`config.mk`:
```
export PLATFORM = ihp-sg13g2
export DESIGN_NAME = control_unit_pipe_flat
export DESIGN_NICKNAME = d
export VERILOG_FILES = /design/src/rtl/cpu_pkg.sv /design/src/rtl/control_unit_pipe_if.sv /design/src/rtl/ctrl_fifo.sv /design/src/rtl/control_unit_pipe.sv /design/src/flat_wrapper.sv
export SDC_FILE = /design/constraint.sdc
export NUM_CORES = 1
export LEC_CHECK = 0
export ABC_AREA = 1
export BUFFER_PORTS_ARGS = -buffer_cell sg13g2_buf_1
export CORE_UTILIZATION = 55
export CTS_CLUSTER_DIAMETER = 30
export DETAILED_ROUTE_END_ITERATION = 10
export PLACE_DENSITY = 0.81
export SYNTH_ARGS = -nofsm -noshare
export SYNTH_HDL_FRONTEND = slang
export SYNTH_SLANG_ARGS = --single-unit
```
`constraint.sdc`:
```
create_clock -name clk -period 1.2 [get_ports clk]
set_input_delay 0.06 -clock clk [delete_from_list [all_inputs] [get_ports clk]]
set_output_delay 0.06 -clock clk [all_outputs]
set_load 0.01 [all_outputs]
```
`src/rtl/cpu_pkg.sv`:
```
// Shared decode definitions for the IF->EX control unit: opcodes, control packet and decode helpers.
package cpu_pkg;

  localparam logic [6:0] R_TYPE  = 7'b0110011;
  localparam logic [6:0] I_IMM   = 7'b0010011;
  localparam logic [6:0] I_LOAD  = 7'b0000011;
  localparam logic [6:0] S_TYPE  = 7'b0100011;
  localparam logic [6:0] B_TYPE  = 7'b1100011;
  localparam logic [6:0] J_JAL   = 7'b1101111;
  localparam logic [6:0] I_JALR  = 7'b1100111;
  localparam logic [6:0] U_LUI   = 7'b0110111;
  localparam logic [6:0] U_AUIPC = 7'b0010111;

  typedef enum logic [1:0] {
    WB_ALU = 2'd0,
    WB_MEM = 2'd1,
    WB_PC4 = 2'd2
  } wb_sel_e;

  typedef enum logic [2:0] {
    IMM_I = 3'd0,
    IMM_S = 3'd1,
    IMM_B = 3'd2,
    IMM_U = 3'd3,
    IMM_J = 3'd4,
    IMM_R = 3'd5
  } imm_type_e;

  typedef struct packed {
    logic      mem_read;
    logic      mem_write;
    logic      reg_write;
    logic      jump;
    logic      branch;
    logic      alu_src;
    wb_sel_e   wb_sel;
    imm_type_e imm_type;
  } ctrl_t;

  function automatic ctrl_t decode_opcode(input logic [6:0] opcode);
    ctrl_t c;
    c = '0;
    case (opcode)
      R_TYPE:  begin c.reg_write = 1'b1; c.wb_sel = WB_ALU; c.imm_type = IMM_R; end
      I_IMM:   begin c.reg_write = 1'b1; c.alu_src = 1'b1; c.imm_type = IMM_I; end
      I_LOAD:  begin
        c.mem_read = 1'b1; c.reg_write = 1'b1; c.alu_src = 1'b1;
        c.wb_sel = WB_MEM; c.imm_type = IMM_I;
      end
      S_TYPE:  begin c.mem_write = 1'b1; c.alu_src = 1'b1; c.imm_type = IMM_S; end
      B_TYPE:  begin c.branch = 1'b1; c.imm_type = IMM_B; end
      J_JAL:   begin c.reg_write = 1'b1; c.jump = 1'b1; c.wb_sel = WB_PC4; c.imm_type = IMM_J; end
      I_JALR:  begin
        c.reg_write = 1'b1; c.jump = 1'b1; c.alu_src = 1'b1;
        c.wb_sel = WB_PC4; c.imm_type = IMM_I;
      end
      U_LUI, U_AUIPC: begin c.reg_write = 1'b1; c.alu_src = 1'b1; c.imm_type = IMM_U; end
      default: c = '0;
    endcase
    return c;
  endfunction

  // Legal only for a known opcode in the 32-bit (low bits 2'b11) encoding space.
  function automatic logic is_legal(input logic [31:0] instr);
    logic known;
    case (instr[6:0])
      R_TYPE, I_IMM, I_LOAD, S_TYPE, B_TYPE,
      J_JAL, I_JALR, U_LUI, U_AUIPC: known = 1'b1;
      default:                       known = 1'b0;
    endcase
    return known & (instr[1:0] == 2'b11);
  endfunction

endpackage

```
`src/rtl/control_unit_pipe_if.sv`:
```
// Fetch-side and execute-side handshake bundle of control_unit_pipe, plus the pipeline flush.
interface control_unit_pipe_if
  import cpu_pkg::*;
#(
  parameter int PC_W = 32
);
  logic            flush;
  logic            in_valid;
  logic            in_ready;
  logic [PC_W-1:0] in_pc;
  logic [31:0]     in_instr;
  logic            out_valid;
  logic            out_ready;
  logic [PC_W-1:0] out_pc;
  logic [31:0]     out_instr;
  ctrl_t           out_ctrl;
  logic            illegal;

  modport master (
    output flush, in_valid, in_pc, in_instr, out_ready,
    input  in_ready, out_valid, out_pc, out_instr, out_ctrl, illegal
  );

  modport slave (
    input  flush, in_valid, in_pc, in_instr, out_ready,
    output in_ready, out_valid, out_pc, out_instr, out_ctrl, illegal
  );
endinterface

```
`src/rtl/ctrl_fifo.sv`:
```
// Generic synchronous FIFO with flush, occupancy count and full/empty flags (DEPTH a power of two).
module ctrl_fifo #(
  parameter int WIDTH = 8,
  parameter int DEPTH = 2
) (
  input  logic                       clk,
  input  logic                       rst_n,
  input  logic                       flush,
  input  logic                       push,
  input  logic                       pop,
  input  logic [WIDTH-1:0]           wdata,
  output logic [WIDTH-1:0]           rdata,
  output logic [$clog2(DEPTH):0]     count,
  output logic                       full,
  output logic                       empty
);
  localparam int PTR_W = $clog2(DEPTH);
  localparam int CNT_W = PTR_W + 1;

  logic [WIDTH-1:0] mem_r [DEPTH];
  logic [PTR_W-1:0] wr_ptr_r;
  logic [PTR_W-1:0] rd_ptr_r;
  logic [CNT_W-1:0] count_r;
  logic             push_s;
  logic             pop_s;

  assign full   = (count_r == CNT_W'(DEPTH));
  assign empty  = (count_r == {CNT_W{1'b0}});
  assign push_s = push & ~full & ~flush;
  assign pop_s  = pop & ~empty & ~flush;
  assign count  = count_r;
  assign rdata  = mem_r[rd_ptr_r];

  // Storage array; contents need no reset since empty entries are never presented.
  always_ff @(posedge clk) begin
    if (push_s) begin
      mem_r[wr_ptr_r] <= wdata;
    end
  end

  // Pointers wrap naturally at DEPTH; flush clears state just like reset.
  always_ff @(posedge clk) begin
    if (!rst_n || flush) begin
      wr_ptr_r <= {PTR_W{1'b0}};
      rd_ptr_r <= {PTR_W{1'b0}};
      count_r  <= {CNT_W{1'b0}};
    end else begin
      if (push_s) wr_ptr_r <= wr_ptr_r + PTR_W'(1'b1);
      if (pop_s)  rd_ptr_r <= rd_ptr_r + PTR_W'(1'b1);
      case ({push_s, pop_s})
        2'b10:   count_r <= count_r + CNT_W'(1'b1);
        2'b01:   count_r <= count_r - CNT_W'(1'b1);
        default: count_r <= count_r;
      endcase
    end
  end
endmodule

```
`src/rtl/control_unit_pipe.sv`:
```
// Registered, flow-controlled opcode decoder between IF and EX; buffers decoded entries in ctrl_fifo.
// Optional feature: define ILLEGAL_TRAP_EN to flag illegal encodings and squash their side effects.
module control_unit_pipe
  import cpu_pkg::*;
#(
  parameter int PC_W  = 32,
  parameter int DEPTH = 2
) (
  input logic                clk,
  input logic                rst_n,
  control_unit_pipe_if.slave bus
);
  localparam int CNT_W = $clog2(DEPTH) + 1;

  typedef struct packed {
    logic            illegal;
    ctrl_t           ctrl;
    logic [31:0]     instr;
    logic [PC_W-1:0] pc;
  } entry_t;

  ctrl_t            raw_ctrl_s;
  ctrl_t            dec_ctrl_s;
  logic             dec_illegal_s;
  entry_t           wr_entry_s;
  entry_t           rd_entry_s;
  entry_t           head_s;
  logic             push_s;
  logic             pop_s;
  logic             full_s;
  logic             empty_s;
  logic [CNT_W-1:0] count_s;
  logic [CNT_W-1:0] count_nxt_s;
  logic             in_ready_r;

  // Decode of the incoming instruction; illegal entries lose every architectural side effect.
  always_comb begin
    raw_ctrl_s = decode_opcode(bus.in_instr[6:0]);
`ifdef ILLEGAL_TRAP_EN
    dec_illegal_s = ~is_legal(bus.in_instr);
`else
    dec_illegal_s = 1'b0;
`endif
    dec_ctrl_s           = raw_ctrl_s;
    dec_ctrl_s.reg_write = raw_ctrl_s.reg_write & ~dec_illegal_s;
    dec_ctrl_s.mem_write = raw_ctrl_s.mem_write & ~dec_illegal_s;
    dec_ctrl_s.mem_read  = raw_ctrl_s.mem_read & ~dec_illegal_s;
    dec_ctrl_s.jump      = raw_ctrl_s.jump & ~dec_illegal_s;
    dec_ctrl_s.branch    = raw_ctrl_s.branch & ~dec_illegal_s;
  end

  assign wr_entry_s = '{illegal: dec_illegal_s, ctrl: dec_ctrl_s,
                        instr: bus.in_instr, pc: bus.in_pc};
  assign push_s     = bus.in_valid & in_ready_r & ~full_s & ~bus.flush;
  assign pop_s      = ~empty_s & bus.out_ready & ~bus.flush;

  ctrl_fifo #(
    .WIDTH ($bits(entry_t)),
    .DEPTH (DEPTH)
  ) u_fifo (
    .clk   (clk),
    .rst_n (rst_n),
    .flush (bus.flush),
    .push  (push_s),
    .pop   (pop_s),
    .wdata (wr_entry_s),
    .rdata (rd_entry_s),
    .count (count_s),
    .full  (full_s),
    .empty (empty_s)
  );

  // Occupancy after this edge, so in_ready can be registered without seeing out_ready combinationally.
  always_comb begin
    count_nxt_s = count_s;
    if (bus.flush) begin
      count_nxt_s = {CNT_W{1'b0}};
    end else if (push_s && !pop_s) begin
      count_nxt_s = count_s + CNT_W'(1'b1);
    end else if (pop_s && !push_s) begin
      count_nxt_s = count_s - CNT_W'(1'b1);
    end else begin
      count_nxt_s = count_s;
    end
  end

  // in_ready is low throughout reset and reflects free space from the first post-reset edge.
  always_ff @(posedge clk) begin
    if (!rst_n) begin
      in_ready_r <= 1'b0;
    end else begin
      in_ready_r <= (count_nxt_s < CNT_W'(DEPTH));
    end
  end

  assign head_s        = empty_s ? '0 : rd_entry_s;
  assign bus.in_ready  = in_ready_r;
  assign bus.out_valid = ~empty_s;
  assign bus.out_pc    = head_s.pc;
  assign bus.out_instr = head_s.instr;
  assign bus.out_ctrl  = head_s.ctrl;
  assign bus.illegal   = head_s.illegal;
endmodule

```
`src/flat_wrapper.sv`:
```
// flat-port wrapper written by rule: the top's interface ports become plain ports
module control_unit_pipe_flat import cpu_pkg::*;
#(
  parameter int PC_W  = 32,
  parameter int DEPTH = 2
)
  (clk, rst_n, bus_flush, bus_in_valid, bus_in_pc, bus_in_instr, bus_out_ready, bus_in_ready, bus_out_valid, bus_out_pc, bus_out_instr, bus_out_ctrl, bus_illegal);
  control_unit_pipe_if #(.PC_W(PC_W)) bus_i ();
  input logic clk;
  input logic rst_n;
  input wire logic [$bits(bus_i.flush)-1:0] bus_flush;
  input wire logic [$bits(bus_i.in_valid)-1:0] bus_in_valid;
  input wire logic [$bits(bus_i.in_pc)-1:0] bus_in_pc;
  input wire logic [$bits(bus_i.in_instr)-1:0] bus_in_instr;
  input wire logic [$bits(bus_i.out_ready)-1:0] bus_out_ready;
  output wire logic [$bits(bus_i.in_ready)-1:0] bus_in_ready;
  output wire logic [$bits(bus_i.out_valid)-1:0] bus_out_valid;
  output wire logic [$bits(bus_i.out_pc)-1:0] bus_out_pc;
  output wire logic [$bits(bus_i.out_instr)-1:0] bus_out_instr;
  output wire logic [$bits(bus_i.out_ctrl)-1:0] bus_out_ctrl;
  output wire logic [$bits(bus_i.illegal)-1:0] bus_illegal;
  assign bus_i.flush = bus_flush;
  assign bus_i.in_valid = bus_in_valid;
  assign bus_i.in_pc = bus_in_pc;
  assign bus_i.in_instr = bus_in_instr;
  assign bus_i.out_ready = bus_out_ready;
  assign bus_in_ready = bus_i.in_ready;
  assign bus_out_valid = bus_i.out_valid;
  assign bus_out_pc = bus_i.out_pc;
  assign bus_out_instr = bus_i.out_instr;
  assign bus_out_ctrl = bus_i.out_ctrl;
  assign bus_illegal = bus_i.illegal;
  control_unit_pipe #(.PC_W(PC_W), .DEPTH(DEPTH)) u_core (.clk(clk), .rst_n(rst_n), .bus(bus_i));
endmodule
```
==> impl_metrics.xml <==
<?xml version="1.0" encoding="UTF-8"?>
<metrics>
  <group name="setup_path">
    <metric name="cp.arrival" unit="ns">1.45</metric>
    <metric name="kind_of_critical_path" unit="">reg2reg</metric>
    <metric name="critPathLaunchType" unit="">flop</metric>
    <metric name="critPathCaptureType" unit="">flop</metric>
    <metric name="max_stage_delay" unit="ns">0.19</metric>
    <metric name="crit_top_cell" unit="">sg13g2_buf_8</metric>
    <metric name="crit_path_top_delay_cell" unit="">sg13g2_dfrbpq_2</metric>
    <metric name="critical_path.cell_chain" unit="">buf_2 -&gt; inv_2 -&gt; nor2_2 -&gt; nor3_2 -&gt; buf_1 -&gt; nand2_2 -&gt; buf_8 -&gt; buf_16 -&gt; buf_8 -&gt; o21ai_1</metric>
    <metric name="worstPathBufferInverterCount" unit="">6</metric>
    <metric name="critPathRequiredTime" unit="ns">1.43</metric>
    <metric name="crit_fanout" unit="">8</metric>
    <metric name="timing.critical_path.max_delay_family" unit="">buffers and inverters</metric>
  </group>
  <group name="routing">
    <metric name="detail_route.wirelength" unit="µm">31200</metric>
    <metric name="total_vias_in_the_final_route" unit="">7086</metric>
    <metric name="post_drt_wl_per_cell" unit="µm">23.5</metric>
    <metric name="antenna_left" unit="">0</metric>
    <metric name="dr.pass1.iters" unit="">5</metric>
    <metric name="drt-initial-drc-count" unit="">507</metric>
    <metric name="vias_per_cell" unit="">5.34</metric>
    <metric name="remaining_drc_errors" unit="">0</metric>
  </group>
  <group name="run_status">
    <metric name="result_of_the_run" unit="">complete, but fails checks</metric>
    <metric name="failing_checks" unit="">max-fanout violations, negative setup slack</metric>
  </group>
  <group name="timing">
    <metric name="finalCriticalPeriod" unit="ns">1.22</metric>
    <metric name="clock_tree_skew_after_final_layout" unit="ns">0.00807</metric>
    <metric name="drv_fanout" unit="">1</metric>
    <metric name="finalMaxSlewViolations" unit="">0</metric>
    <metric name="worst_slew_pin_slew" unit="ns">0.178</metric>
    <metric name="tns" unit="ns">-0.136</metric>
    <metric name="setup_ws" unit="ns">-0.0244</metric>
    <metric name="clock.fmax" unit="MHz">817</metric>
    <metric name="rsz0062_at_grt" unit="">yes</metric>
    <metric name="finalSetupViolCount" unit="">13</metric>
    <metric name="slew-limit-headroom" unit="%">92.9</metric>
    <metric name="period_share" unit="%">102</metric>
    <metric name="finalHoldViolations" unit="">0</metric>
  </group>
  <group name="die">
    <metric name="placementRows" unit="">40</metric>
    <metric name="vertical_die_dimension" unit="µm">190</metric>
    <metric name="initial_core_util" unit="%">56.7</metric>
    <metric name="tapCellCount" unit="">0</metric>
    <metric name="design.portCount" unit="">147</metric>
    <metric name="design.die.area" unit="µm²">36300</metric>
    <metric name="core_area" unit="µm²">23400</metric>
    <metric name="floorplan.die.width" unit="µm">190</metric>
  </group>
  <group name="cts">
    <metric name="number_of_buffers_between_clock_root_and_the_deepest_sink" unit="">3</metric>
    <metric name="worst_skew_pair.late_latency" unit="ns">0.37</metric>
    <metric name="cts_made_buffers" unit="">49</metric>
    <metric name="clock_sink_count" unit="">152</metric>
    <metric name="ctsRootBufferMaster" unit="">sg13g2_buf_8</metric>
    <metric name="cts_tree" unit="">done</metric>
    <metric name="clock_pin_slew_worst_setup_and_hold_paths" unit="ns">0.03</metric>
    <metric name="cts_max_level" unit="">5</metric>
  </group>
  <group name="cells_and_area">
    <metric name="multiInputGateArea" unit="µm²">4310</metric>
    <metric name="antenna_cells_inserted" unit="">0</metric>
    <metric name="share_of_layout_cells_above_drive_strength_1" unit="%">18.6</metric>
    <metric name="area_delta_synth_final" unit="%">46.7</metric>
    <metric name="post_layout_nonfiller_instances" unit="">1327</metric>
    <metric name="nFillCells" unit="">805</metric>
    <metric name="layout.nets" unit="">1390</metric>
    <metric name="final-seq-area" unit="µm²">7450</metric>
  </group>
  <group name="flow_run">
    <metric name="drv.max_cap_violation_count" unit="">0</metric>
  </group>
  <group name="placed_design">
    <metric name="dp_hpwl" unit="µm">19500</metric>
    <metric name="gpl.final_weighted_congestion" unit="">0.536</metric>
    <metric name="placed_cells_incl_taps" unit="">1181</metric>
    <metric name="placement.io_buffers" unit="">145</metric>
  </group>
  <group name="synthesis">
    <metric name="synth_top_area_cell" unit="">sg13g2_dfrbpq_1</metric>
    <metric name="mappedNetlistArea" unit="µm²">13300</metric>
    <metric name="syn_avg_cell_area" unit="µm²">15.6</metric>
    <metric name="gate_count_after_technology_mapping" unit="">851</metric>
    <metric name="ys_warn_count" unit="">1</metric>
    <metric name="synthDominantCellAreaShare" unit="%">56.0</metric>
    <metric name="synth_cell_type_count" unit="">25</metric>
    <metric name="synth-seq-area-share" unit="%">56.0</metric>
    <metric name="synth-seq-cells" unit="">152</metric>
    <metric name="synth.area.top_cells" unit="">sg13g2_dfrbpq_1 56%, sg13g2_o21ai_1 14%, sg13g2_nand2_1 8.2%</metric>
  </group>
  <group name="global_route">
    <metric name="gr-usage-all-layers" unit="%">10.7</metric>
    <metric name="gr-total-overflow" unit="">0</metric>
    <metric name="first_pass_grt_wire_length" unit="µm">44800</metric>
    <metric name="grt_pass1_vias" unit="">6754</metric>
    <metric name="grt_max_degree" unit="">17</metric>
    <metric name="antenna_found_initial" unit="">0</metric>
  </group>
  <group name="power_and_ir_drop">
    <metric name="max-vdd-ir-drop" unit="V">0.00833</metric>
    <metric name="leakage" unit="nW">437</metric>
    <metric name="power.total" unit="mW">15.2</metric>
    <metric name="powerDensity" unit="nW/µm²">778</metric>
  </group>
  <group name="worst_hold_path">
    <metric name="hp-class" unit="">in2reg</metric>
  </group>
</metrics>
## synthesized netlist by cell type
library cell	instances
sg13g2_o21ai_1	209
sg13g2_nand3_1	4
sg13g2_buf_1	19
sg13g2_nor3_1	5
sg13g2_inv_4	1
sg13g2_buf_8	15
sg13g2_nor2_1	20
sg13g2_nor3_2	3
sg13g2_buf_16	2
sg13g2_nand2b_1	1
sg13g2_dfrbpq_1	152
sg13g2_nand4_1	1
sg13g2_inv_2	3
sg13g2_buf_4	5
sg13g2_nand2_2	2
sg13g2_nand2_1	150
sg13g2_buf_2	18
sg13g2_inv_1	148
sg13g2_mux2_1	4
sg13g2_tielo	1
sg13g2_tiehi	1
sg13g2_nor2_2	2
sg13g2_xnor2_1	1
sg13g2_xor2_1	1
sg13g2_a21oi_1	83
## cell type report
cell class	instances	area share (%)
flip-flops and latches	152	38.2
inverters	152	4.41
tie cells	153	5.69
repair buffers	327	21.6
clock inverters	8	0.223
clock buffers	49	7.71
multi-input cells	486	22.1
## where the power goes
part	total, mW	switching, mW	internal, mW
Sequential	8.11	0.271	7.84
Clock	5.77	1.80	3.97
Combinational	1.30	0.702	0.598
## worst paths after layout
kind	from	end	cells after the start	slack [ns]
max	u_core.u_fifo.count[1]	u_core.u_fifo.mem_r[0][26]	10	-0.02
min	bus_out_ready	u_core.u_fifo.rd_ptr_r	4	0.05
max reg2reg	u_core.u_fifo.count[1]	u_core.u_fifo.mem_r[0][26]	10	-0.02
min reg2reg	u_core.u_fifo.mem_r[0][48]	u_core.u_fifo.mem_r[0][48]	2	0.29
## worst register-to-register path: stages, from the launching register on
cell and delay [ns]:
sg13g2_dfrbpq_2 0.19, sg13g2_buf_2 0.08, sg13g2_inv_2 0.03, sg13g2_nor2_2 0.03
sg13g2_nor3_2 0.15, sg13g2_buf_1 0.13, sg13g2_nand2_2 0.08, sg13g2_buf_8 0.11
sg13g2_buf_16 0.09, sg13g2_buf_8 0.08, sg13g2_o21ai_1 0.11
## placed cells by master (no fill, tap or decap), drive strengths merged
cell type,n
a21oi,83
buf,310
dfrbpq,152
dlygate4sd3,66
inv,160
mux2,4
nand2,152
nand2b,1
nand3,4
nand4,1
nor2,22
nor3,8
o21ai,209
tiehi,152
tielo,1
xnor2,1
xor2,1
## stage by stage
step	setup slack (ns)	hold WS, ns	util, %	instance area, µm²
floorplan	0.262	0.151	-	14400
global placement	0.104	0.248	66.3	15500
detailed placement	0.0162	0.253	66.4	15600
CTS	-0.0331	0.0354	79.9	18700
global route	-0.111	0.0521	83.2	19500
finish	-0.0244	0.0539	83.2	19500
## what timing repair did
item	4_1_cts	5_1_grt
gates cloned	0	0
hold buffers	66	0
setup buffers	17	9
endpoints found under the hold margin	134	0
pin swaps	4	25
gates resized for setup	83	148
endpoints found under the setup margin	81	170
## routing by layer
| metal | routed length [µm] | GRT usage, % | vias to the layer above |
|---|---|---|---|
| Metal5 | 0 | 0 | - |
| Metal2 | 17700 | 28.3 | 3231 |
| Metal1 | - | - | 3634 |
| Metal3 | 12200 | 15.4 | 221 |
| Metal4 | 1330 | 0.381 | 0 |
## state kept, by name, indices dropped and copies added, names as in the netlist, named ones only
| register | cells |
|---|---|
| u_core.bus.in_ready | 1 |
| u_core.u_fifo.mem_r | 146 |
| u_core.u_fifo.rd_ptr_r | 1 |
| u_core.u_fifo.wr_ptr_r | 1 |
| u_core.u_fifo.count | 2 |
## cell families (layout without fill, tap and decap cells)
| family | count (synthesis) | after routing | synth area share, % |
|---|---|---|---|
| flops | 152 | 152 | 56.0 |
| buf+inv | 211 | 536 | 12.5 |
| compound gates | 292 | 292 | 19.9 |
| simple gates | 188 | 188 | 10.7 |
| xor+xnor | 2 | 2 | 0.218 |
| mux | 4 | 4 | 0.546 |
| other cells | 2 | 153 | 0.109 |
No activity file was read; power rests on OpenSTA's default activity.
